This run uses the ASAP7 PDK with modified .lib files. The gates' delay, capacitance and power values were changed, so the results differ from those of the original ASAP7. The other PDK files (.lef, .gds, wire RC) are unchanged.

File: config.mk
export PLATFORM = asap7
export DESIGN_NAME = crc_16_trans_ser
export DESIGN_NICKNAME = d
export VERILOG_FILES = /design/src/rtl/usb4_sb_crc_pkg.sv /design/src/rtl/crc16_lfsr_step.sv /design/src/rtl/crc_16_trans_ser.sv
export SDC_FILE = /design/constraint.sdc
export NUM_CORES = 1
export LEC_CHECK = 0
export BC_NLDM_LIB_FILES = /design/modified/asap7sc7p5t_AO_RVT_FF_nldm_211120.lib /design/modified/asap7sc7p5t_INVBUF_RVT_FF_nldm_220122.lib /design/modified/asap7sc7p5t_OA_RVT_FF_nldm_211120.lib /design/modified/asap7sc7p5t_SIMPLE_RVT_FF_nldm_211120.lib /design/modified/asap7sc7p5t_SEQ_RVT_FF_nldm_220123.lib
export CELL_PAD_IN_SITES_DETAIL_PLACEMENT = 0
export CELL_PAD_IN_SITES_GLOBAL_PLACEMENT = 1
export CORE_MARGIN = 3
export CORE_UTILIZATION = 46
export CORNER = BC
export DETAILED_ROUTE_END_ITERATION = 10
export DONT_BUFFER_PORTS = 1
export PLACE_DENSITY_LB_ADDON = 0.1
export REMOVE_ABC_BUFFERS = 1
export SLEW_MARGIN = 20
export SYNTH_ARGS = -nofsm -noshare
export SYNTH_HDL_FRONTEND = slang
export SYNTH_SLANG_ARGS = --single-unit
export TNS_END_PERCENT = 1
File: constraint.sdc
# times in ps, capacitances in fF
create_clock -name clk -period 180 [get_ports clk]
set_input_delay 36 -clock clk [delete_from_list [all_inputs] [get_ports clk]]
set_output_delay 36 -clock clk [all_outputs]
set_load 2 [all_outputs]
File: src/rtl/usb4_sb_crc_pkg.sv
// Shared constants and types for the sideband CRC-16 path.
// Used by both the transmit framer and the receive checker.
package usb4_sb_crc_pkg;

  localparam logic [15:0] CRC16_POLY = 16'h8005;
  localparam logic [15:0] CRC16_INIT = 16'hFFFF;

  localparam int SYM_LEN = 10;
  localparam logic [3:0] CNT_LAST = 4'(SYM_LEN - 1);

  localparam logic START_BIT = 1'b0;
  localparam logic STOP_BIT  = 1'b1;

  typedef enum logic [1:0] {
    TX_IDLE,
    TX_DATA,
    TX_CRC_HI,
    TX_CRC_LO
  } tx_state_e;

endpackage

File: src/rtl/crc16_lfsr_step.sv
// Single-bit CRC-16 LFSR update, MSB-first, x^16 implicit.
// Purely combinational; reused by tx framer and rx checker.
module crc16_lfsr_step #(
  parameter logic [15:0] POLY = 16'h8005
) (
  input  logic [15:0] crc_in,
  input  logic        bit_in,
  output logic [15:0] crc_out
);

  logic fb;

  // Feedback tap selects whether the polynomial is folded in.
  always_comb begin
    fb      = crc_in[15] ^ bit_in;
    crc_out = {crc_in[14:0], 1'b0} ^ (fb ? POLY : 16'h0000);
  end

endmodule

File: src/rtl/crc_16_trans_ser.sv
// Sideband serial tx framer: 10-bit symbols plus CRC-16 trailer.
// All outputs are registered decodes of the next state.
module crc_16_trans_ser
  import usb4_sb_crc_pkg::*;
#(
  parameter logic [15:0] CRC_POLY = CRC16_POLY,
  parameter logic [15:0] CRC_INIT = CRC16_INIT
) (
  input  logic       clk,
  input  logic       reset,
  input  logic [7:0] s_data,
  input  logic       s_valid,
  input  logic       s_last,
  output logic       s_ready,
  output logic       tx_out,
  output logic       tx_en,
  output logic       done,
  output logic       underrun
);

  tx_state_e   state_q, state_d;
  logic [3:0]  cnt_q, cnt_d;
  logic [15:0] crc_q, crc_d;
  logic [7:0]  byte_q, byte_d;
  logic        last_q, last_d;
  logic        tx_out_q, tx_out_d;
  logic        tx_en_q, tx_en_d;
  logic        s_ready_q, s_ready_d;
  logic        done_q, done_d;
  logic        underrun_q, underrun_d;

  logic [15:0] crc_step;
  logic        data_bit;
  logic        data_slot;
  logic        sym_end;
  logic        hs;

  assign data_bit  = byte_q[3'(cnt_q - 4'd1)];
  assign data_slot = (cnt_q >= 4'd1) && (cnt_q <= 4'd8);
  assign sym_end   = (cnt_q == CNT_LAST);
  assign hs        = s_valid && s_ready_q;

  crc16_lfsr_step #(
    .POLY(CRC_POLY)
  ) u_step (
    .crc_in (crc_q),
    .bit_in (data_bit),
    .crc_out(crc_step)
  );

  // Next state, counter, CRC and pulse generation.
  always_comb begin
    state_d    = state_q;
    cnt_d      = cnt_q;
    crc_d      = crc_q;
    byte_d     = byte_q;
    last_d     = last_q;
    done_d     = 1'b0;
    underrun_d = 1'b0;
    unique case (state_q)
      TX_IDLE: begin
        crc_d = CRC_INIT;
        cnt_d = 4'd0;
        if (hs) begin
          byte_d  = s_data;
          last_d  = s_last;
          state_d = TX_DATA;
        end
      end
      TX_DATA: begin
        if (data_slot) crc_d = crc_step;
        if (sym_end) begin
          cnt_d = 4'd0;
          if (hs) begin
            byte_d = s_data;
            last_d = s_last;
          end else begin
            state_d    = TX_CRC_HI;
            underrun_d = !last_q;
          end
        end else begin
          cnt_d = cnt_q + 4'd1;
        end
      end
      TX_CRC_HI, TX_CRC_LO: begin
        if (data_slot) crc_d = {crc_q[14:0], 1'b0};
        if (sym_end) begin
          cnt_d = 4'd0;
          if (state_q == TX_CRC_HI) begin
            state_d = TX_CRC_LO;
          end else begin
            state_d = TX_IDLE;
            done_d  = 1'b1;
            crc_d   = CRC_INIT;
          end
        end else begin
          cnt_d = cnt_q + 4'd1;
        end
      end
      default: state_d = TX_IDLE;
    endcase
  end

  // Output decode from the upcoming state so outputs are flops.
  always_comb begin
    tx_en_d   = (state_d != TX_IDLE);
    s_ready_d = (state_d == TX_IDLE)
             || ((state_d == TX_DATA)
              && (cnt_d == CNT_LAST)
              && !last_d);
    if (state_d == TX_IDLE)
      tx_out_d = STOP_BIT;
    else if (cnt_d == 4'd0)
      tx_out_d = START_BIT;
    else if (cnt_d == CNT_LAST)
      tx_out_d = STOP_BIT;
    else if (state_d == TX_DATA)
      tx_out_d = byte_d[3'(cnt_d - 4'd1)];
    else
      tx_out_d = crc_d[15];
  end

  // State and output registers.
  always_ff @(posedge clk or negedge reset) begin
    if (!reset) begin
      state_q    <= TX_IDLE;
      cnt_q      <= 4'd0;
      crc_q      <= CRC_INIT;
      byte_q     <= 8'h00;
      last_q     <= 1'b0;
      tx_out_q   <= 1'b1;
      tx_en_q    <= 1'b0;
      s_ready_q  <= 1'b0;
      done_q     <= 1'b0;
      underrun_q <= 1'b0;
    end else begin
      state_q    <= state_d;
      cnt_q      <= cnt_d;
      crc_q      <= crc_d;
      byte_q     <= byte_d;
      last_q     <= last_d;
      tx_out_q   <= tx_out_d;
      tx_en_q    <= tx_en_d;
      s_ready_q  <= s_ready_d;
      done_q     <= done_d;
      underrun_q <= underrun_d;
    end
  end

  assign s_ready  = s_ready_q;
  assign tx_out   = tx_out_q;
  assign tx_en    = tx_en_q;
  assign done     = done_q;
  assign underrun = underrun_q;

endmodule

File: asap7_excerpts/config.mk
# Some lines of asap7/config.mk
# A value set with ?= is a default, which the design's own settings replace.
export DONT_USE_CELLS          = *x1p*_ASAP7* *xp*_ASAP7*
export DONT_USE_CELLS          += SDF* ICG*
export IO_PLACER_H             ?= M4
export IO_PLACER_V             ?= M5
export PLACE_DENSITY ?= 0.60
export MIN_ROUTING_LAYER       ?= M2
export MIN_CLK_ROUTING_LAYER   ?= M4
export MAX_ROUTING_LAYER       ?= M7
File: asap7_excerpts/tech.lef
# Some lines of asap7/lef/asap7_tech_1x_201209.lef
LAYER M1
  TYPE ROUTING ;
  DIRECTION VERTICAL ;
  PITCH 0.036 ;
  WIDTH 0.018 ;
END M1
LAYER M2
  TYPE ROUTING ;
  DIRECTION HORIZONTAL ;
  WIDTH 0.018 ;
  PITCH 0.045 0.036 ;
END M2
LAYER M3
  TYPE ROUTING ;
  DIRECTION VERTICAL ;
  PITCH 0.036 ;
  WIDTH 0.018 ;
END M3
LAYER M4
  TYPE ROUTING ;
  DIRECTION HORIZONTAL ;
  PITCH 0.048 ;
  WIDTH 0.024 ;
END M4
LAYER M5
  TYPE ROUTING ;
  DIRECTION VERTICAL ;
  PITCH 0.048 ;
  WIDTH 0.024 ;
END M5
LAYER M6
  TYPE ROUTING ;
  DIRECTION HORIZONTAL ;
  PITCH 0.064 ;
  WIDTH 0.032 ;
END M6
LAYER M7
  TYPE ROUTING ;
  DIRECTION VERTICAL ;
  PITCH 0.064 ;
  WIDTH 0.032 ;
  TYPE ROUTING ;
  DIRECTION VERTICAL ;
END M7
# Some lines of asap7/lef/asap7sc7p5t_28_R_1x_220121a.lef
SITE asap7sc7p5t
  CLASS CORE ;
  SIZE 0.054 BY 0.270 ;
END asap7sc7p5t
File: asap7_excerpts/setRC.tcl
# Some lines of asap7/setRC.tcl
# Resistance in kohm and capacitance in fF, per um of wire. Final timing uses extracted values instead.
set_layer_rc -layer M2 -resistance 4.62311E-02 -capacitance 1.84542E-01
set_layer_rc -layer M3 -resistance 3.63251E-02 -capacitance 1.53955E-01
set_layer_rc -layer M4 -resistance 2.03083E-02 -capacitance 1.89434E-01
set_layer_rc -layer M5 -resistance 1.93005E-02 -capacitance 1.71593E-01
set_layer_rc -layer M6 -resistance 1.18619E-02 -capacitance 1.76146E-01
set_layer_rc -layer M7 -resistance 1.25311E-02 -capacitance 1.47030E-01
set_wire_rc -signal -resistance 3.23151E-02 -capacitance 1.73323E-01
set_wire_rc -clock -resistance 5.13971E-02 -capacitance 1.44549E-01
File: asap7_excerpts/modified/cells.lib
/* modified .lib (not the original values) */
/* An excerpt, not the whole library; the values are the modified ones that the flow read. Cells:
   for some kinds of gate, the type with the most total area after synthesis (run 1). It also covers
   part of the worst setup path after synthesis (run 1). Some of that path's arcs have their delay
   table, with only the index points near the path's slews and loads. Where several tables fit an
   arc's edges, the slowest sets its delay; tables that set no delay on this path are left out. The
   other tables are samples, cut to their first index points. Units and nominal conditions, the same
   in each file, are given once. Everything else is left out. */
/* /design/modified/asap7sc7p5t_AO_RVT_FF_nldm_211120.lib (modified) */
library (asap7sc7p5t_AO_RVT_FF_nldm_211120) {
  delay_model : table_lookup;
  capacitive_load_unit (1,ff);
  leakage_power_unit : "1pW";
  time_unit : "1ps";
  voltage_unit : "1V";
  nom_voltage : 0.77;
  lu_table_template (delay_template_7x7_x1) {
    variable_1 : input_net_transition;
    variable_2 : total_output_net_capacitance;
  }
  power_lut_template (power_template_7x7_x1) {
    variable_1 : input_transition_time;
    variable_2 : total_output_net_capacitance;
  }
  cell (AO21x1_ASAP7_75t_R) {
    area : 0.08748;
    leakage_power () {
      value : 95.1375;
    }
    pin (Y) {
      direction : output;
      function : "(A1 * A2) + (B)";
      timing () {
        related_pin : "A1";
        timing_sense : positive_unate;
        timing_type : combinational;
        cell_rise (delay_template_7x7_x1) {
          index_1 ("5, 10, 20");
          index_2 ("0.72, 1.44, 2.88");
          values ( \
            "11.8133, 13.9926, 17.896", \
            "12.6544, 14.8373, 18.7356", \
            "14.0471, 16.2699, 20.2096" \
          );
        }
      }
      internal_power () {
        related_pin : "B";
        when : "(!A1 * !A2)";
        rise_power (power_template_7x7_x1) {
          index_1 ("5, 10");
          index_2 ("0.72, 1.44, 2.88");
          values ( \
            "0.171897, 0.179984, 0.186997", \
            "0.163643, 0.170298, 0.177556" \
          );
        }
      }
    }
    pin (A1) {
      direction : input;
      capacitance : 0.607608;
      rise_capacitance : 0.607608;
      fall_capacitance : 0.599365;
    }
    pin (A2) {
      direction : input;
      capacitance : 0.62149;
      rise_capacitance : 0.62149;
      fall_capacitance : 0.621321;
    }
    pin (B) {
      direction : input;
      capacitance : 0.621774;
      rise_capacitance : 0.614282;
      fall_capacitance : 0.621774;
    }
  }
}
/* /design/modified/asap7sc7p5t_INVBUF_RVT_FF_nldm_220122.lib (modified) */
library (asap7sc7p5t_INVBUF_RVT_FF_nldm_211120) {
  lu_table_template (delay_template_7x7_x1) {
    variable_1 : input_net_transition;
    variable_2 : total_output_net_capacitance;
  }
  cell (BUFx6f_ASAP7_75t_R) {
    area : 0.1458;
    leakage_power () {
      value : 503.595;
    }
    pin (Y) {
      direction : output;
      function : "A";
      timing () {
        related_pin : "A";
        timing_sense : positive_unate;
        timing_type : combinational;
        cell_rise (delay_template_7x7_x1) {
          index_1 ("5, 10");
          index_2 ("2.88, 5.76, 11.52");
          values ( \
            "9.27907, 10.689, 13.1271", \
            "10.5868, 11.9896, 14.4066" \
          );
        }
      }
    }
    pin (A) {
      direction : input;
      capacitance : 1.58646;
      rise_capacitance : 1.58646;
      fall_capacitance : 1.58225;
    }
  }
  cell (INVx1_ASAP7_75t_R) {
    area : 0.04374;
    leakage_power () {
      value : 38.4871;
    }
    pin (Y) {
      direction : output;
      function : "!A";
      timing () {
        related_pin : "A";
        timing_sense : negative_unate;
        timing_type : combinational;
        cell_rise (delay_template_7x7_x1) {
          index_1 ("5, 10");
          index_2 ("0.72, 1.44");
          values ( \
            "3.60364, 4.97388", \
            "4.62915, 6.14069" \
          );
        }
      }
    }
    pin (A) {
      direction : input;
      capacitance : 0.881994;
      rise_capacitance : 0.881945;
      fall_capacitance : 0.881994;
    }
  }
}
/* /design/modified/asap7sc7p5t_OA_RVT_FF_nldm_211120.lib (modified) */
library (asap7sc7p5t_OA_RVT_FF_nldm_211120) {
  lu_table_template (delay_template_7x7_x1) {
    variable_1 : input_net_transition;
    variable_2 : total_output_net_capacitance;
  }
  cell (OA211x2_ASAP7_75t_R) {
    area : 0.11664;
    pin (Y) {
      direction : output;
      function : "(A1 * B * C) + (A2 * B * C)";
      timing () {
        related_pin : "A2";
        timing_sense : positive_unate;
        timing_type : combinational;
        cell_fall (delay_template_7x7_x1) {
          index_1 ("5, 10, 20");
          index_2 ("1.44, 2.88");
          values ( \
            "22.2619, 25.0591", \
            "23.5575, 26.3436", \
            "26.6167, 29.4031" \
          );
        }
      }
      timing () {
        related_pin : "B";
        timing_sense : positive_unate;
        timing_type : combinational;
        when : "(A1 * A2 * C)";
        cell_fall (delay_template_7x7_x1) {
          index_1 ("5, 10, 20");
          index_2 ("1.44, 2.88, 5.76");
          values ( \
            "25.5709, 28.4498, 33.0229", \
            "27.1545, 30.0301, 34.6137", \
            "30.2822, 33.1619, 37.7473" \
          );
        }
      }
    }
    pin (A1) {
      direction : input;
      capacitance : 0.654811;
      rise_capacitance : 0.649333;
      fall_capacitance : 0.654811;
    }
    pin (A2) {
      direction : input;
      capacitance : 0.690207;
      rise_capacitance : 0.689781;
      fall_capacitance : 0.690207;
    }
    pin (B) {
      direction : input;
      capacitance : 0.528791;
      rise_capacitance : 0.528791;
      fall_capacitance : 0.520652;
    }
    pin (C) {
      direction : input;
      capacitance : 0.541186;
      rise_capacitance : 0.541186;
      fall_capacitance : 0.531362;
    }
  }
  cell (OAI21x1_ASAP7_75t_R) {
    area : 0.11664;
    leakage_power () {
      value : 138.278;
    }
    pin (Y) {
      direction : output;
      function : "(!A1 * !A2) + (!B)";
    }
    pin (A1) {
      direction : input;
      capacitance : 1.49944;
      rise_capacitance : 1.49944;
      fall_capacitance : 1.48215;
    }
    pin (A2) {
      direction : input;
      capacitance : 1.30549;
      rise_capacitance : 1.30391;
      fall_capacitance : 1.30549;
    }
    pin (B) {
      direction : input;
      capacitance : 1.66846;
      rise_capacitance : 1.66771;
      fall_capacitance : 1.66846;
    }
  }
}
/* /design/modified/asap7sc7p5t_SIMPLE_RVT_FF_nldm_211120.lib (modified) */
library (asap7sc7p5t_SIMPLE_RVT_FF_nldm_250407) {
  lu_table_template (delay_template_7x7) {
    variable_1 : input_net_transition;
    variable_2 : total_output_net_capacitance;
  }
  power_lut_template (power_template_7x7) {
    variable_1 : input_transition_time;
    variable_2 : total_output_net_capacitance;
  }
  cell (AND2x2_ASAP7_75t_R) {
    area : 0.08748;
    cell_leakage_power : 152.62;
    leakage_power () {
      value : 152.62;
    }
    pin (Y) {
      direction : output;
      function : "(A * B)";
      timing () {
        related_pin : "A";
        timing_sense : positive_unate;
        timing_type : combinational;
        cell_rise (delay_template_7x7) {
          index_1 ("5, 10, 20");
          index_2 ("1.44, 2.88");
          values ( \
            "14.953, 17.5134", \
            "15.9511, 18.509", \
            "17.7323, 20.3038" \
          );
        }
      }
    }
    pin (A) {
      direction : input;
      capacitance : 0.63339;
      rise_capacitance : 0.63339;
      fall_capacitance : 0.620744;
    }
    pin (B) {
      direction : input;
      capacitance : 0.646252;
      rise_capacitance : 0.645276;
      fall_capacitance : 0.646252;
    }
  }
  cell (NAND2x1_ASAP7_75t_R) {
    area : 0.08748;
    cell_leakage_power : 83.9762;
    leakage_power () {
      value : 83.9762;
    }
    pin (Y) {
      direction : output;
      function : "(!A) + (!B)";
      timing () {
        related_pin : "A";
        timing_sense : negative_unate;
        timing_type : combinational;
        cell_rise (delay_template_7x7) {
          index_1 ("20, 40");
          index_2 ("5.76, 11.52");
          values ( \
            "24.3357, 38.3619", \
            "30.8108, 44.8371" \
          );
        }
      }
      internal_power () {
        related_pin : "B";
        rise_power (power_template_7x7) {
          index_1 ("5, 10");
          index_2 ("0.72, 1.44, 2.88");
          values ( \
            "0.32374, 0.353953, 0.381596", \
            "0.29527, 0.321483, 0.351971" \
          );
        }
      }
    }
    pin (A) {
      direction : input;
      capacitance : 1.20846;
      rise_capacitance : 1.20846;
      fall_capacitance : 1.17075;
    }
    pin (B) {
      direction : input;
      capacitance : 1.21022;
      rise_capacitance : 1.20841;
      fall_capacitance : 1.21022;
    }
  }
  cell (NAND2x2_ASAP7_75t_R) {
    area : 0.1458;
    pin (Y) {
      direction : output;
      function : "(!A) + (!B)";
      timing () {
        related_pin : "B";
        timing_sense : negative_unate;
        timing_type : combinational;
        cell_fall (delay_template_7x7) {
          index_1 ("20, 40, 80");
          index_2 ("2.88, 5.76");
          values ( \
            "9.29918, 12.8654", \
            "11.4361, 16.1737", \
            "13.697, 20.0547" \
          );
        }
      }
    }
    pin (A) {
      direction : input;
      capacitance : 2.35098;
      rise_capacitance : 2.35098;
      fall_capacitance : 2.28053;
    }
    pin (B) {
      direction : input;
      capacitance : 2.48837;
      rise_capacitance : 2.4841;
      fall_capacitance : 2.48837;
    }
  }
  cell (NOR2x1_ASAP7_75t_R) {
    area : 0.08748;
    cell_leakage_power : 100.462;
    leakage_power () {
      value : 100.462;
    }
    pin (Y) {
      direction : output;
      function : "(!A * !B)";
      timing () {
        related_pin : "A";
        timing_sense : negative_unate;
        timing_type : combinational;
        cell_rise (delay_template_7x7) {
          index_1 ("5, 10, 20");
          index_2 ("0.72, 1.44, 2.88");
          values ( \
            "4.11866, 5.26536, 7.50816", \
            "4.85846, 6.04176, 8.29578", \
            "5.81156, 7.22238, 9.72696" \
          );
        }
      }
    }
    pin (A) {
      direction : input;
      capacitance : 1.29643;
      rise_capacitance : 1.25277;
      fall_capacitance : 1.29643;
    }
    pin (B) {
      direction : input;
      capacitance : 1.31399;
      rise_capacitance : 1.31399;
      fall_capacitance : 1.31165;
    }
  }
  cell (OR3x1_ASAP7_75t_R) {
    area : 0.08748;
    pin (Y) {
      direction : output;
      function : "(A) + (B) + (C)";
      timing () {
        related_pin : "B";
        timing_sense : positive_unate;
        timing_type : combinational;
        cell_fall (delay_template_7x7) {
          index_1 ("5, 10");
          index_2 ("0.72, 1.44, 2.88");
          values ( \
            "14.4127, 16.3361, 19.5298", \
            "15.2061, 17.1244, 20.3143" \
          );
        }
      }
    }
    pin (A) {
      direction : input;
      capacitance : 0.640621;
      rise_capacitance : 0.640621;
      fall_capacitance : 0.639418;
    }
    pin (B) {
      direction : input;
      capacitance : 0.600923;
      rise_capacitance : 0.589431;
      fall_capacitance : 0.600923;
    }
    pin (C) {
      direction : input;
      capacitance : 0.633343;
      rise_capacitance : 0.6205;
      fall_capacitance : 0.633343;
    }
  }
  cell (OR3x2_ASAP7_75t_R) {
    area : 0.10206;
    cell_leakage_power : 205.136;
    leakage_power () {
      value : 205.136;
    }
    pin (Y) {
      direction : output;
      function : "(A) + (B) + (C)";
    }
    pin (A) {
      direction : input;
      capacitance : 0.64148;
      rise_capacitance : 0.64148;
      fall_capacitance : 0.640465;
    }
    pin (B) {
      direction : input;
      capacitance : 0.600871;
      rise_capacitance : 0.589266;
      fall_capacitance : 0.600871;
    }
    pin (C) {
      direction : input;
      capacitance : 0.63054;
      rise_capacitance : 0.617761;
      fall_capacitance : 0.63054;
    }
  }
  cell (OR4x1_ASAP7_75t_R) {
    area : 0.10206;
    pin (Y) {
      direction : output;
      function : "(A) + (B) + (C) + (D)";
      timing () {
        related_pin : "D";
        timing_sense : positive_unate;
        timing_type : combinational;
        cell_fall (delay_template_7x7) {
          index_1 ("5, 10, 20");
          index_2 ("0.72, 1.44");
          values ( \
            "19.108, 21.2663", \
            "19.7043, 21.861", \
            "20.834, 22.9966" \
          );
        }
      }
    }
    pin (A) {
      direction : input;
      capacitance : 0.643791;
      rise_capacitance : 0.643791;
      fall_capacitance : 0.642272;
    }
    pin (B) {
      direction : input;
      capacitance : 0.601372;
      rise_capacitance : 0.590101;
      fall_capacitance : 0.601372;
    }
    pin (C) {
      direction : input;
      capacitance : 0.600087;
      rise_capacitance : 0.587673;
      fall_capacitance : 0.600087;
    }
    pin (D) {
      direction : input;
      capacitance : 0.617834;
      rise_capacitance : 0.604337;
      fall_capacitance : 0.617834;
    }
  }
  cell (TIEHIx1_ASAP7_75t_R) {
    area : 0.04374;
    cell_leakage_power : 1.66915;
    leakage_power () {
      value : 1.66915;
    }
    pin (H) {
      direction : output;
      function : "1";
    }
  }
  cell (XNOR2x2_ASAP7_75t_R) {
    area : 0.16038;
    cell_leakage_power : 214.567;
    leakage_power () {
      value : 214.567;
    }
    pin (Y) {
      direction : output;
      function : "(A * B) + (!A * !B)";
      timing () {
        related_pin : "A";
        timing_sense : non_unate;
        timing_type : combinational;
        cell_rise (delay_template_7x7) {
          index_1 ("5, 10, 20");
          index_2 ("1.44, 2.88, 5.76");
          values ( \
            "16.7956, 18.6322, 21.9295", \
            "17.7315, 19.5724, 22.8665", \
            "19.3694, 21.2081, 24.5106" \
          );
        }
      }
    }
    pin (A) {
      direction : input;
      capacitance : 1.28787;
      rise_capacitance : 1.28024;
      fall_capacitance : 1.28787;
    }
    pin (B) {
      direction : input;
      capacitance : 1.20706;
      rise_capacitance : 1.20706;
      fall_capacitance : 1.09268;
    }
  }
}
/* /design/modified/asap7sc7p5t_SEQ_RVT_FF_nldm_220123.lib (modified) */
library (asap7sc7p5t_SEQ_RVT_FF_nldm_220123) {
  lu_table_template (delay_template_7x7) {
    variable_1 : input_net_transition;
    variable_2 : total_output_net_capacitance;
  }
  power_lut_template (passive_power_template_7x1) {
    variable_1 : input_transition_time;
  }
  cell (DFFASRHQNx1_ASAP7_75t_R) {
    area : 0.37908;
    leakage_power () {
      value : 251.686;
    }
    pin (QN) {
      direction : output;
      function : "IQN";
      timing () {
        related_pin : "CLK";
        timing_sense : non_unate;
        timing_type : rising_edge;
        cell_fall (delay_template_7x7) {
          index_1 ("5, 10");
          index_2 ("5.76, 11.52, 23.04");
          values ( \
            "41.1646, 52.5058, 72.7506", \
            "42.2852, 53.6259, 73.8534" \
          );
        }
      }
    }
    pin (CLK) {
      direction : input;
      capacitance : 0.508184;
      rise_capacitance : 0.508184;
      fall_capacitance : 0.507988;
      internal_power () {
        when : "(!D * !RESETN * !SETN * !QN)";
        rise_power (passive_power_template_7x1) {
          index_1 ("5, 10");
          values ( \
            "0.52851, 0.520863" \
          );
        }
      }
    }
    pin (D) {
      direction : input;
      capacitance : 0.629663;
      rise_capacitance : 0.629663;
      fall_capacitance : 0.626716;
    }
    pin (RESETN) {
      direction : input;
      capacitance : 0.810938;
      rise_capacitance : 0.810938;
      fall_capacitance : 0.808306;
    }
    pin (SETN) {
      direction : input;
      capacitance : 1.1761;
      rise_capacitance : 1.17373;
      fall_capacitance : 1.1761;
    }
    ff (IQN,IQNN) {
      clear : "!SETN";
      clocked_on : "CLK";
      next_state : "!D";
      preset : "!RESETN";
    }
  }
}
Results with the modified .lib:
Word level (Yosys, flattened, before mapping)

Index checks and enable logic that the tools add are counted.

Bits in registers: 36
Logic and storage cells: 74

Bitwise operators: 2
Magnitude comparators: 4
Mux-type cells: 34
Equality and inequality tests: 7
$add $sub $neg: 3
Reductions and logical operators: 13

Operators with widths:

| operator            | count |
|---|---|
| $mux 16             | 5 |
| $pmux 16 s3         | 1 |
| $mux 8              | 2 |
| $pmux 8 s2          | 1 |
| $xor 16x16->16      | 1 |
| $mux 1              | 14 |
| $mux 2              | 5 |
| $eq 4x4->1 const B  | 2 |
| $lt 3x4->1 const B  | 2 |
| $pmux 4 s2          | 1 |
| $bmux 1 s3          | 2 |
| $pmux 2 s3          | 1 |
| $sub 3x1->3 const B | 2 |
| $add 4x1->4 const B | 1 |
| $eq 2x1->1 const B  | 2 |
| $eq 2x2->1 const B  | 2 |
| $ge 4x1->1 const B  | 1 |
| $le 4x4->1 const B  | 1 |
| $logic_and 1x1->1   | 4 |
| $logic_not 2->1     | 2 |
| $logic_not 4->1     | 1 |
| $mux 4              | 1 |
| $reduce_or 3->1     | 1 |
| $logic_not 1->1     | 2 |
| other kinds (6)     | 6 |

Logic depth before layout (Yosys ltp)

Gate-level depths: netlist (run 1).

Depth in word-level cells: 12
Mapped depth: 9
Mapped depth without buffers: 7

Cells and area by module

From an unflattened synthesis (run 1), not the netlist that was laid out.

Cells, all modules: 252
Area, all modules: 33.753 µm²

Modules (own cells, without submodules):

| module           | sequential area each (µm²) | cells each | instances | area each (µm²) |
|---|---|---|---|---|
| crc_16_trans_ser | 13.647                     | 234        | 1         | 32.163 |
| crc16_lfsr_step  | 0.000                      | 18         | 1         | 1.589 |

Least setup slack after synthesis (run 1)

No wires, ideal clock.

Path kind: register to register
From: register state_q[0]
To: register tx_out_q, in the netlist tx_out
Setup time: 4.3 ps
Slack: -20.5 ps
Arrival: 196.2 ps
Period minus slack after synthesis: 200.5 ps
Stages on the path, launching flop included: 8
Buffers on the path: 0
Cells stage by stage: DFFASRHQNx1 > NAND2x1 > NAND2x2 > OA211x2 > OR3x1 > OA211x2 > OR4x1 > OA211x2

Word-level cells in the longest chain between the ends: 10
Elaborated cells between the ends (all ways): 28
Those cells by class: 1 x add/sub; 5 x eq/ne; 17 x mux; 5 x reduce/logical

Ends and longest elaborated chain:

| element                            | line                                           | source |
|---|---|---|
| start, declared                    | crc_16_trans_ser.sv:21                         | `tx_state_e state_q, state_d;` |
| start signal, assigned             | crc_16_trans_ser.sv:137                        | `state_q <= state_d;` |
| $eq 2x2->1 (tied with other cells) | crc_16_trans_ser.sv:60, crc_16_trans_ser.sv:89 |  |
| $reduce_or 3->1 (no source line)   | --                                             |  |
| $pmux 4 s2                         | crc_16_trans_ser.sv:60                         | `unique case (state_q)` |
| $sub 3x1->3                        | crc_16_trans_ser.sv:118                        | `tx_out_d = byte_d[3'(cnt_d - 4'd1)];` |
| $bmux 1 s3                         | crc_16_trans_ser.sv:118                        |  |
| $mux 1 (not written as such)       | crc_16_trans_ser.sv:118                        |  |
| $mux 1                             | crc_16_trans_ser.sv:117                        | `else if (state_d == TX_DATA)` |
| $mux 1                             | crc_16_trans_ser.sv:115                        | `else if (cnt_d == CNT_LAST)` |
| $mux 1                             | crc_16_trans_ser.sv:113                        | `else if (cnt_d == 4'd0)` |
| $mux 1 (*)                         | crc_16_trans_ser.sv:111                        | `if (state_d == TX_IDLE)` |
| via tx_out_d                       | crc_16_trans_ser.sv:26                         | `logic tx_out_q, tx_out_d;` |
| end signal, assigned               | crc_16_trans_ser.sv:142                        | `tx_out_q <= tx_out_d;` |
| end, declared                      | crc_16_trans_ser.sv:26                         |  |

The timed path passes the listed nets; every way through them passes the cells marked *. The select of a mux whose other input is x is not followed.
A chain may end at the register's enable or synchronous reset.

Final worst setup path (run 1)

From: register cnt_q[2]
To: register tx_out_q, in the netlist tx_out

Word-level cells in the longest chain between the ends: 12
Elaborated cells between the ends (all ways): 34
Those cells by class: 3 x add/sub; 2 x order compare; 3 x eq/ne; 21 x mux; 2 x bitwise; 3 x reduce/logical

Ends and longest elaborated chain:

| element                                              | line                    | source |
|---|---|---|
| start, declared                                      | crc_16_trans_ser.sv:22  | `logic [3:0] cnt_q, cnt_d;` |
| start signal, assigned                               | crc_16_trans_ser.sv:138 | `cnt_q <= cnt_d;` |
| branches (longest 11 deep; another with $add 4x1->4) | --                      |  |
| $mux 1 (*)                                           | crc_16_trans_ser.sv:111 |  |
| via tx_out_d                                         | crc_16_trans_ser.sv:26  |  |

Mark *: on every way through the listed nets, which the timed path passes. The select of a mux whose other input is x is not followed.

The excerpt's cells in the synthesized netlist (run 1)

Cells by type:

| cell type                     | count | area of all instances (µm²) |
|---|---|---|
| DFFASRHQNx1                   | 36    | 13.647 |
| NAND2x1                       | 36    | 3.149 |
| AO21x1                        | 24    | 2.100 |
| AND2x2                        | 14    | 1.225 |
| OAI21x1                       | 10    | 1.166 |
| INVx1                         | 24    | 1.050 |
| BUFx6f                        | 5     | 0.729 |
| OR3x2                         | 6     | 0.612 |
| OA211x2                       | 5     | 0.583 |
| XNOR2x2                       | 3     | 0.481 |
| NAND2x2                       | 3     | 0.437 |
| NOR2x1                        | 5     | 0.437 |
| OR3x1                         | 5     | 0.437 |
| OR4x1                         | 3     | 0.306 |
| TIEHIx1                       | 1     | 0.044 |
| types not in the excerpt (20) | 47    | 5.409 |
| all cells                     | 227   | 31.814 |

Cell delays on the worst setup path before layout (run 1)

No wires, ideal clock.

Path kind: register to register
Clock arrival at the launching flip-flop: 0.0 ps

Arcs:

| cell type   | timing arc | transitions  | slew at the input (ps) | fanout | load (fF) | cell delay (ps) | arrival at the output (ps) |
|---|---|---|---|---|---|---|---|
| DFFASRHQNx1 | CLK -> QN  | rise -> fall | 0.0                    | 7      | 5.76      | 40.1            | 40.1 |
| NAND2x1     | A -> Y     | fall -> rise | 29.6                   | 8      | 8.61      | 34.4            | 74.4 |
| NAND2x2     | B -> Y     | rise -> fall | 53.7                   | 5      | 3.84      | 14.0            | 88.4 |
| OA211x2     | B -> Y     | fall -> fall | 19.1                   | 1      | 0.60      | 28.3            | 116.7 |
| OR3x1       | B -> Y     | fall -> fall | 9.1                    | 1      | 0.69      | 15.0            | 131.7 |
| OA211x2     | A2 -> Y    | fall -> fall | 6.3                    | 1      | 0.62      | 21.0            | 152.7 |
| OR4x1       | D -> Y     | fall -> fall | 9.2                    | 1      | 0.52      | 19.0            | 171.7 |
| OA211x2     | B -> Y     | fall -> fall | 6.7                    | 1      | 0.63      | 24.5            | 196.2 |

Arrival: 196.2 ps
Required time: 175.7 ps
Slack: -20.5 ps

Results with the modified .lib:
==> metrics.txt, run 1 <==
port bufs 0; share of layout cells above drive strength 1 0.356; Yosys cell types 35; commonest cells in the synthesized netlist DFFASRHQNx1 (36), NAND2x1 (36), AO21x1 (24), INVx1 (24), AND2x2 (14); fin nets 317; area of the die 205 sq um; CP max stage cell DFFASRHQNx1; Gate Count Post-Synth 227; Post-synth top flop DFFASRHQNx1; CP max stage delay 41 ps; Chip Width 14.3 um; setup TNS -14.8 ps; clk buf depth 2; worst path required time 209 ps; vias per cell 6.34; Hold Fails Final Rpt 0; CORE AREA 64.7 sq um; worst min path class in2reg; final period utilization 1.08; Yosys top cell area share 0.429; Max-Cap Viols 0; Clock Latency Late Sink 33 ps; CP bufs+invs 0; total track usage 0.0390; Starting DRT DRC Count 70; #FFs+latches synth 36; synth top area cells DFFASRHQNx1 (43%), NAND2x1 (9.9%), AO21x1 (6.6%); worst relative slew slack 0.620; Synth Warn # 1; grt total ovfl 0; Crit Path Category reg2reg; Final HPWL DP 484 um; CP Data Arrival Time 224 ps; DRC violations left 0; syn avg cell area 0.140 sq um; minimum clock period 195 ps; clock skew 3.01 ps; area grow syn2layout 22.5%; Tot Pwr 2.83 mW; leading area contributor after synthesis DFFASRHQNx1; startpoint types flop; drt pass-1 iters 4; first-pass GRT wire length 1050 um; WL final 649 um; diode count 0; TritonCTS clock tree done; num ports 17; PnR worst setup slack -14.8 ps; row cnt 29; starting density of the core 0.492; P_leak 33.5 nW; Slew @ Worst Pin 122 ps; CP Max Fanout 5; chip height 14.3 um; # Post-CTS Setup Buffers 0; vias in the first global route 2062; failing checks setup timing; Avg WL per Cell 1.78 um; largest net degree at the start of global routing 37; CP delay by family, top compound AO/OA/AOI/OAI gates; final slew viol count 0; Vias 2306; Clock Tree Root BUFx2; status finished with violations; most common cell type on the critical path OA211x2; CTS clk-pin slew, worst paths 22 ps; CTS H-tree depth 2; worst-path cell chain NAND2x2 -> OA21x2 -> OAI21x1 -> OA211x2 -> OA222x2 -> OR4x1 -> OA211x2; setup violators final 1; Power Density 72500 mW/mm^2; RSZ-0062 raised after global routing true; Post-Syn Area 31.8 sq um; VDD IR max 0.0123 V; critical path endpoint category flop; global placer's final weighted congestion 0.542; CTS buffer count 5; CTS Sinks 36; async set-reset flop share out of synthesis 1.00; Final ANT Viol Nets 0; Seq/Total Area, Yosys 0.429; Max Clock Freq 5130 MHz
[cells in the final DEF, fill, tap and decap left out, drive strengths merged]
master | synthesis | routed
OAI21 | 10 | 10
AO21 | 25 | 25
AND4 | 6 | 6
OR3 | 13 | 13
OA211 | 5 | 5
AND5 | 1 | 1
OR2 | 4 | 4
AOI211 | 1 | 1
INV | 25 | 26
AND2 | 14 | 14
OA31 | 1 | 1
AND3 | 4 | 4
NOR2 | 5 | 5
OR4 | 5 | 5
OAI22 | 2 | 2
XNOR2 | 3 | 3
DFFASRHQN | 36 | 36
NAND2 | 39 | 39
AO22 | 1 | 1
TIEHI | 1 | 36
OA21 | 10 | 11
BUF | 9 | 51
OA222 | 1 | 1
AOI21 | 2 | 2
OR5 | 1 | 1
AO32 | 1 | 1
AO31 | 2 | 2
[layer usage]
metal / vias to the layer above / wire length, um / global-route usage
M7: - / 0 / 0
M6: 0 / 0 / 0
M5: 0 / 34 / 0.0162
M4: 31 / 57 / 0.0129
M3: 125 / 294 / 0.0691
M2: 1260 / 262 / 0.0922
M1: 890 / - / -
[worst register-to-register path, delay by kind of cell (launching register included)]
family	cells	stage delay (ps)
AND/OR/NAND/NOR	2	35
AO/OA/AOI/OAI	5	115
flip-flops	1	41
[registers in the layout (all words and copies together) (netlist names)]
signal,flops
last_q,1
tx_en,1
cnt_q,4
crc_q,16
state_q,2
byte_q,8
done,1
s_ready,1
underrun,1
tx_out,1
[power breakdown]
part | internal, mW | switching, mW | leakage, nW
combinational | 1.06 | 0.730 | 26.9
clock | 0.108 | 0.109 | 0.855
sequential | 0.712 | 0.107 | 5.82
[cell type report]
cell class	count	area, sq um
multi-input cells	157	16.1
flip-flops and latches	36	13.6
clock buffers	7	0.612
fillers	365	25.7
well taps	58	1.69
tie cells	36	1.57
repair buffers	44	4.16
clock inverters	1	0.0729
inverters	25	1.12
[kinds of logic after synthesis]
| kind of cell | after synthesis | share of synthesized area |
|---|---|---|
| AO/OA/AOI/OAI | 61 | 0.213 |
| XOR/XNOR | 3 | 0.0151 |
| buffers and inverters | 34 | 0.0669 |
| flip-flops | 36 | 0.429 |
| other | 1 | 0.00137 |
| AND/OR/NAND/NOR | 92 | 0.275 |
[through the flow]
stage | cell area (sq um) | worst slack, ps | util | hold slack [ps] | cells
floorplan | 32.3 | -39.8 | - | 17.2 | 253
global placement | 37.9 | -13.0 | 0.586 | 26.0 | 354
detailed placement | 37.9 | -13.5 | 0.586 | 25.6 | 354
CTS | 38.9 | -13.8 | 0.601 | 6.88 | 364
global route | 39.0 | -20.3 | 0.602 | 5.12 | 364
finish | 39.0 | -14.8 | 0.602 | 7.18 | 364
[worst paths after layout]
check / end / slack (ps) / start / depth (start not counted)
max in group asynchronous: crc_q[11] / 108 / reset / 1
worst min-delay path: byte_q[3] / 7 / s_data[3] / 1
worst max register to register: tx_out / -15 / cnt_q[2] / 7
min in group asynchronous: byte_q[6] / 21 / reset / 1
worst min register to register: crc_q[0] / 32 / crc_q[0] / 1
worst max-delay path: tx_out / -15 / cnt_q[2] / 7
[repair_timing]
item / CTS / global route
cloned: 1 / 0
pin swaps: 3 / 1
hold buffers: 1 / 0
endpoints found under the setup margin: 3 / 16
endpoints found under the hold margin: 36 / 0
gates resized for setup: 4 / 2
Note: power is estimated with default switching activity, not from simulation.
==> inputs of run 2 (changes only) <==
--- a/config.mk
+++ b/config.mk
@@ -9,7 +9,7 @@
 export CELL_PAD_IN_SITES_DETAIL_PLACEMENT = 0
 export CELL_PAD_IN_SITES_GLOBAL_PLACEMENT = 1
 export CORE_MARGIN = 3
-export CORE_UTILIZATION = 46
+export CORE_UTILIZATION = 51
 export CORNER = BC
 export DETAILED_ROUTE_END_ITERATION = 10
 export DONT_BUFFER_PORTS = 1
==> constraint.sdc (replaced) <==
# times in ps, capacitances in fF
create_clock -name clk -period 190 [get_ports clk]
set_input_delay 38 -clock clk [delete_from_list [all_inputs] [get_ports clk]]
set_output_delay 38 -clock clk [all_outputs]
set_load 2 [all_outputs]
Results with the modified .lib:
==> metrics.txt, run 2 (synthesized netlist as in run 1, its figures left out) <==
register with the most flip-flops crc_q (unchanged); diode count 0 (unchanged); CTS Sinks 36 (unchanged); FF-to-FF End tx_out (unchanged); WHS Path Cells 1 (unchanged); Chip Width 13.9 um (was 14.3 um); max reg flops 16 (unchanged); worst-path cell chain BUFx6f -> BUFx6f -> AND3x1 -> OR3x2 -> OR3x1 -> OA211x2 -> OR4x1 -> OA211x2 (was NAND2x2 -> OA21x2 -> OAI21x1 -> OA211x2 -> OA222x2 -> OR4x1 -> OA211x2); CP bufs+invs 2 (was 0); CP max stage delay 43 ps (was 41 ps); switch share 0.335 (was 0.334); Final HPWL DP 482 um (was 484 um); Vias 2322 (was 2306); status finished with violations (unchanged); dpl ws -2.39 ps (was -13.5 ps); CORE AREA 59.2 sq um (was 64.7 sq um); Hold Path Origin s_data[3] (unchanged); P_leak 34.3 nW (was 33.5 nW); Slew @ Worst Pin 117 ps (was 122 ps); CTS buffer count 5 (unchanged); RSZ-0062 raised after global routing true (unchanged); WL M2 264 um (was 262 um); minimum clock period 192 ps (was 195 ps); first-pass GRT wire length 1040 um (was 1050 um); worst path required time 219 ps (was 209 ps); PnR worst setup slack -2.24 ps (was -14.8 ps); VDD IR max 0.0136 V (was 0.0123 V); port bufs 0 (unchanged); area of the die 193 sq um (was 205 sq um); CTS H-tree depth 2 (unchanged); DRC violations left 0 (unchanged); CP Data Arrival Time 221 ps (was 224 ps); largest net degree at the start of global routing 37 (unchanged); commonest non-fill, non-tap cell in the layout BUFx3 (unchanged); CTS clk-pin slew, worst paths 21 ps (was 22 ps); Starting DRT DRC Count 42 (was 70); clk buf depth 2 (unchanged); clock skew 3.57 ps (was 3.01 ps); Clk pwr share 0.076 (was 0.077); M4 Routed Length 55 um (was 57 um); hold slack final 9.49 ps (was 7.18 ps); worst relative slew slack 0.634 (was 0.620); FF-to-FF setup slack -2 ps (was -15 ps); Max Clock Freq 5200 MHz (was 5130 MHz); combinational fraction of design power 0.628 (was 0.633); row cnt 28 (was 29); starting density of the core 0.537 (was 0.492); vias in the first global route 2076 (was 2062); Avg WL per Cell 1.79 um (was 1.78 um); global placer's final weighted congestion 0.545 (was 0.542); # fillers 329 (was 365); Max-Cap Viols 0 (unchanged); Crit Path Category reg2reg (unchanged); CP max stage cell DFFASRHQNx1 (unchanged); commonest cells after routing, fill and taps aside BUFx3 (40), NAND2x1 (36), DFFASRHQNx1 (36), TIEHIx1 (36), AO21x1 (24) (was BUFx3 (37), NAND2x1 (36), DFFASRHQNx1 (36), TIEHIx1 (36), AO21x1 (24)); failing checks setup timing (unchanged); area grow syn2layout 22.5% (unchanged); Hold EP byte_q[3] (unchanged); Hold Fails Final Rpt 0 (unchanged); setup violators final 1 (unchanged); fin nets 318 (was 317); cells on worst reg2reg path 8 (was 7); share of layout cells above drive strength 1 0.358 (was 0.356); num ports 17 (unchanged); total track usage 0.0406 (was 0.0390); critical path endpoint category flop (unchanged); chip height 13.9 um (was 14.3 um); final period utilization 1.01 (was 1.08); Final ANT Viol Nets 0 (unchanged); Power Density 68000 mW/mm^2 (was 72500 mW/mm^2); net switching power 888 uW (was 945 uW); grt total ovfl 0 (unchanged); Critical R2R Launch cnt_q[2] (unchanged); startpoint types flop (unchanged); M3 wire length 302 um (was 294 um); Clock Tree Root BUFx2 (unchanged); CP Max Fanout 5 (unchanged); share of power burned in registers 0.296 (was 0.290); final slew viol count 0 (unchanged); worst min path class in2reg (unchanged); biggest regs crc_q: 16 flops, byte_q: 8 flops, cnt_q: 4 flops (unchanged); drt pass-1 iters 2 (was 4); Int Pwr 1.76 mW (was 1.88 mW); vias per cell 6.40 (was 6.34); TritonCTS clock tree done (unchanged); CP delay by family, top simple AND/OR/NAND/NOR gates (was compound AO/OA/AOI/OAI gates); WL final 650 um (was 649 um); Clock Latency Late Sink 33 ps (about the same)
## run 2: power by group through the flow
| stage | registers (mW) | logic [mW] | clock network (mW) |
|---|---|---|---|
| 6_report | 0.784 | 1.66 | 0.202 |
| 3_5_place_dp | 0.795 | 1.49 | 0 |
| 3_3_place_gp | 0.794 | 1.49 | 0 |
| 2_1_floorplan | 0.824 | 1.13 | 0 |
| 5_1_grt | 0.791 | 1.72 | 0.209 |
| 4_1_cts | 0.784 | 1.57 | 0.204 |
## run 2: layer usage
metal  vias to the layer above  part of all wire  GRT usage
M4                          21             0.085     0.0150
M1                         892                 -          -
M2                        1294              0.41     0.0933
M6                           0                 0          0
M5                           0             0.042     0.0122
M7                           -                 0          0
M3                         115              0.46     0.0769
## run 2: final cells by class
class                   count  area, sq um  share of cell area
inverters                  25         1.12              0.0288
multi-input cells         157         16.2               0.415
tie cells                  36         1.57              0.0404
well taps                  56         1.63              0.0419
repair buffers             45         4.16               0.107
clock buffers               8        0.685              0.0176
flip-flops and latches     36         13.6               0.350
## run 2: metrics by stage
step	util	power [mW]	cell area, sq um	cells	setup TNS, ps
6_report	0.658	2.65	39.0	363	-2.24
4_1_cts	0.640	2.55	37.9	351	-0.242
5_1_grt	0.658	2.72	39.0	363	-6.48
3_5_place_dp	0.616	2.28	36.5	337	-2.39
3_3_place_gp	0.616	2.28	36.5	337	-1.54
2_1_floorplan	-	1.95	32.3	253	-30.8
## run 2: repair_timing
item,in CTS,in global routing
hold buffers,1,0
setup endpoints to repair,1,2
pin swaps,3,17
setup buffers,4,12
gates resized for setup,3,0
gates cloned,1,0
hold endpoints to repair,36,0
## run 2: worst max-delay path by stage
stage                   from  endpoint  slack [ps]  depth (start not counted)
finish              cnt_q[2]    tx_out          -2                          8
CTS                 cnt_q[1]    tx_out        -0.2                          7
floorplan           cnt_q[0]    tx_out         -30                          7
global placement    cnt_q[1]    tx_out          -2                          7
detailed placement  cnt_q[1]    tx_out          -2                          7
global route        cnt_q[2]    tx_out          -6                          7
## run 2: worst reg2reg max path: stages, from the launching register on
cell         delay, ps
DFFASRHQNx1         43
BUFx6f              16
BUFx6f              11
AND3x1              15
OR3x2               20
OR3x1               16
OA211x2             22
OR4x1               20
OA211x2             26
==> inputs of run 3 (changes only) <==
--- a/config.mk
+++ b/config.mk
@@ -5,6 +5,7 @@
 export SDC_FILE = /design/constraint.sdc
 export NUM_CORES = 1
 export LEC_CHECK = 0
+export ABC_AREA = 1
 export BC_NLDM_LIB_FILES = /design/modified/asap7sc7p5t_AO_RVT_FF_nldm_211120.lib /design/modified/asap7sc7p5t_INVBUF_RVT_FF_nldm_220122.lib /design/modified/asap7sc7p5t_OA_RVT_FF_nldm_211120.lib /design/modified/asap7sc7p5t_SIMPLE_RVT_FF_nldm_211120.lib /design/modified/asap7sc7p5t_SEQ_RVT_FF_nldm_220123.lib
 export CELL_PAD_IN_SITES_DETAIL_PLACEMENT = 0
 export CELL_PAD_IN_SITES_GLOBAL_PLACEMENT = 1
Results with the modified .lib:
==> metrics.txt, run 3 <==
synth top area cells DFFASRHQNx1 (40%), NOR2x1 (19%), NOR3x1 (13%) (was DFFASRHQNx1 (43%), NAND2x1 (9.9%), AO21x1 (6.6%)); P_leak 28.5 nW (was 34.3 nW); CP bufs+invs 4 (was 2); fin nets 314 (was 318); VDD IR max 0.0127 V (was 0.0136 V); grt total ovfl 0 (unchanged); adder-cell share of the synthesized area 0 (unchanged); worst-path cell chain BUFx3 -> NOR2x1 -> NOR2x1 -> NOR2x1 -> NAND2x1 -> INVx1 -> NOR2x1 -> NOR2x1 -> INVx1 -> NOR3x1 -> INVx1 -> NOR2x1 -> NOR3x1 -> NOR2x1 -> NOR2x1 -> OAI21x1 (was BUFx6f -> BUFx6f -> AND3x1 -> OR3x2 -> OR3x1 -> OA211x2 -> OR4x1 -> OA211x2); CTS clk-pin slew, worst paths 22 ps (was 21 ps); commonest cells after routing, fill and taps aside NOR2x1 (74), INVx1 (54), DFFASRHQNx1 (36), TIEHIx1 (36), NOR3x1 (27) (was BUFx3 (40), NAND2x1 (36), DFFASRHQNx1 (36), TIEHIx1 (36), AO21x1 (24)); Hold Fails Final Rpt 0 (unchanged); vias per cell 5.78 (was 6.40); area grow syn2layout 11.9% (was 22.5%); share of layout cells above drive strength 1 0.142 (was 0.358); CP Data Arrival Time 205 ps (was 221 ps); CP delay by family, top simple AND/OR/NAND/NOR gates (unchanged); net switching power 1.16 mW (was 888 uW); most common cell type on the critical path NOR2x1; global placer's final weighted congestion 0.538 (was 0.545); TritonCTS clock tree done (unchanged); CP max stage delay 50 ps (was 43 ps); startpoint types flop (unchanged); most common cell in the synthesized netlist NOR2x1; CORE AREA 63.8 sq um (was 59.2 sq um); Avg WL per Cell 1.59 um (was 1.79 um); M3 Track Usage GR 0.0607 (was 0.0769); clk buf depth 2 (unchanged); combinational fraction of design power 0.610 (was 0.628); CTS Sinks 36 (unchanged); area of the die 202 sq um (was 193 sq um); Post-synth top flop DFFASRHQNx1 (unchanged); Max-Cap Viols 0 (unchanged); Slew @ Worst Pin 116 ps (was 117 ps); register with the most flip-flops crc_q (unchanged); Seq/Total Area, Yosys 0.398 (was 0.429); Int Pwr 1.61 mW (was 1.76 mW); CP Max Fanout 6 (was 5); post-synthesis compound-gate area fraction 0.0935 (was 0.213); CTS buffer count 5 (unchanged); drt pass-1 iters 4 (was 2); Clk pwr share 0.070 (was 0.076); hold slack final 3.31 ps (was 9.49 ps); critical path endpoint category flop (unchanged); Yosys cell types 27 (was 35); leading area contributor after synthesis DFFASRHQNx1 (unchanged); commonest cells in the synthesized netlist NOR2x1 (74), INVx1 (54), DFFASRHQNx1 (36) (was DFFASRHQNx1 (36), NAND2x1 (36), AO21x1 (24), INVx1 (24), AND2x2 (14)); row cnt 29 (was 28); Final HPWL DP 441 um (was 482 um); Gate Count Post-Synth 256 (was 227); starting density of the core 0.537 (about the same); GRT M2 Usage 0.0871 (was 0.0933); M3 wire length 240 um (was 302 um); worst min path class in2reg (unchanged); vias in the first global route 1954 (was 2076); Post-Syn Area 34.3 sq um (was 31.8 sq um); port bufs 0 (unchanged); Starting DRT DRC Count 60 (was 42); first-pass GRT wire length 953 um (was 1040 um); #FFs+latches synth 36 (unchanged); RSZ-0062 raised after global routing false (was true); Power Density 72100 mW/mm^2 (was 68000 mW/mm^2); max reg flops 16 (unchanged); M4 Usage GRT 0.0230 (was 0.0150); minimum clock period 180 ps (was 192 ps); diode count 0 (unchanged); XOR/XNOR Fraction of Synth Area 0.00935 (was 0.0151); Clock Tree Root BUFx2 (unchanged); WL final 573 um (was 650 um); WL M2 245 um (was 264 um); status completed (was finished with violations); chip height 14.2 um (was 13.9 um); Vias 2088 (was 2322); Crit Path Category reg2reg (unchanged); setup violators final 0 (was 1); DRC violations left 0 (unchanged); clock skew 3.56 ps (was 3.57 ps); CTS H-tree depth 2 (unchanged); worst relative slew slack 0.636 (was 0.634); final slew viol count 0 (unchanged); Tot Pwr 2.77 mW (was 2.65 mW); switch share 0.419 (was 0.335); async set-reset flop share out of synthesis 1.00 (unchanged); share of power burned in registers 0.320 (was 0.296); total track usage 0.0368 (was 0.0406); Clock Latency Late Sink 33 ps (about the same); Chip Width 14.2 um (was 13.9 um); simple-gate share of the synthesized area 0.390 (was 0.275); layer with the highest usage M2 (unchanged); worst path required time 215 ps (was 219 ps); commonest non-fill, non-tap cell in the layout NOR2x1 (was BUFx3); largest net degree at the start of global routing 37 (unchanged); Synth Warn # 1 (unchanged); largest family of logic cells by synthesized area simple AND/OR/NAND/NOR gates (unchanged); syn avg cell area 0.134 sq um (was 0.140 sq um); Max Clock Freq 5570 MHz (was 5200 MHz); Final ANT Viol Nets 0 (unchanged); biggest regs crc_q: 16 flops, byte_q: 8 flops, cnt_q: 4 flops (unchanged); M4 Routed Length 68 um (was 55 um); final period utilization 0.946 (was 1.01); num ports 17 (unchanged); CP max stage cell DFFASRHQNx1 (unchanged); Yosys top cell area share 0.398 (was 0.429)
## run 3: changes by cell type after synthesis, moves of 7 or more
cell,before,now
OAI21x1,10,3
NAND2x1,36,6
NOR2x2,0,8
AO21x1,24,4
OA21x2,10,0
NOR3x1,0,27
INVx1,24,54
AND2x2,14,1
NOR2x1,5,74
AO221x1,0,13
## run 3: metal layers
layer | vias up | part of all wire
M1 | 846 | -
M2 | 1127 | 0.43
M3 | 95 | 0.42
M4 | 20 | 0.12
M5 | 0 | 0.031
M6 | 0 | 0
M7 | - | 0
## run 3: stage by stage
stage | worst slack, ps | instance area [sq um] | util | std cells | TNS [ps]
2_1_floorplan | -36.8 | 34.9 | - | 283 | -73.0
3_3_place_gp | 14.9 | 37.7 | 0.590 | 352 | 0
3_5_place_dp | 13.4 | 37.7 | 0.590 | 352 | 0
4_1_cts | 12.0 | 38.4 | 0.601 | 361 | 0
5_1_grt | 4.03 | 38.4 | 0.601 | 361 | 0
6_report | 10.3 | 38.4 | 0.601 | 361 | 0
## run 3: final cells by class
cell class,count,area [sq um]
clock buffers,6,0.510
inverters,61,2.78
fillers,361,25.5
well taps,58,1.69
multi-input cells,150,16.9
clock inverters,2,0.131
repair buffers,12,1.15
tie cells,36,1.57
flip-flops and latches,36,13.6
## run 3: cell families (layout without fill, tap and decap cells)
kind of cell | Yosys count | count (layout)
flip-flops | 36 | 36
XOR/XNOR | 2 | 2
other | 1 | 36
buffers and inverters | 69 | 81
AO/OA/AOI/OAI | 25 | 25
AND/OR/NAND/NOR | 123 | 123
## run 3: power groups by stage
| stage | sequential (mW) | combinational (mW) | clock (mW) |
|---|---|---|---|
| floorplan | 0.927 | 1.46 | 0 |
| global placement | 0.901 | 1.68 | 0 |
| detailed placement | 0.902 | 1.68 | 0 |
| CTS | 0.887 | 1.69 | 0.199 |
| global route | 0.895 | 1.77 | 0.206 |
| finish | 0.886 | 1.69 | 0.194 |
## run 3: worst paths after layout
| path | cells past startpoint | slack (ps) | endpoint | start |
|---|---|---|---|---|
| setup / recovery | 16 | 10 | tx_out | cnt_q[0] |
| hold / removal | 2 | 3 | byte_q[1] | s_data[1] |
| setup reg to reg | 16 | 10 | tx_out | cnt_q[0] |
| hold reg to reg | 3 | 37 | byte_q[3] | byte_q[3] |
| max in group asynchronous | 1 | 119 | crc_q[6] | reset |
| min in group asynchronous | 1 | 27 | byte_q[1] | reset |
## run 3: timing repair
action                    in CTS  in global routing
hold buffers                   1                  0
hold endpoints to repair      36                  0
setup buffers                  0                  0
resized for setup              0                  0
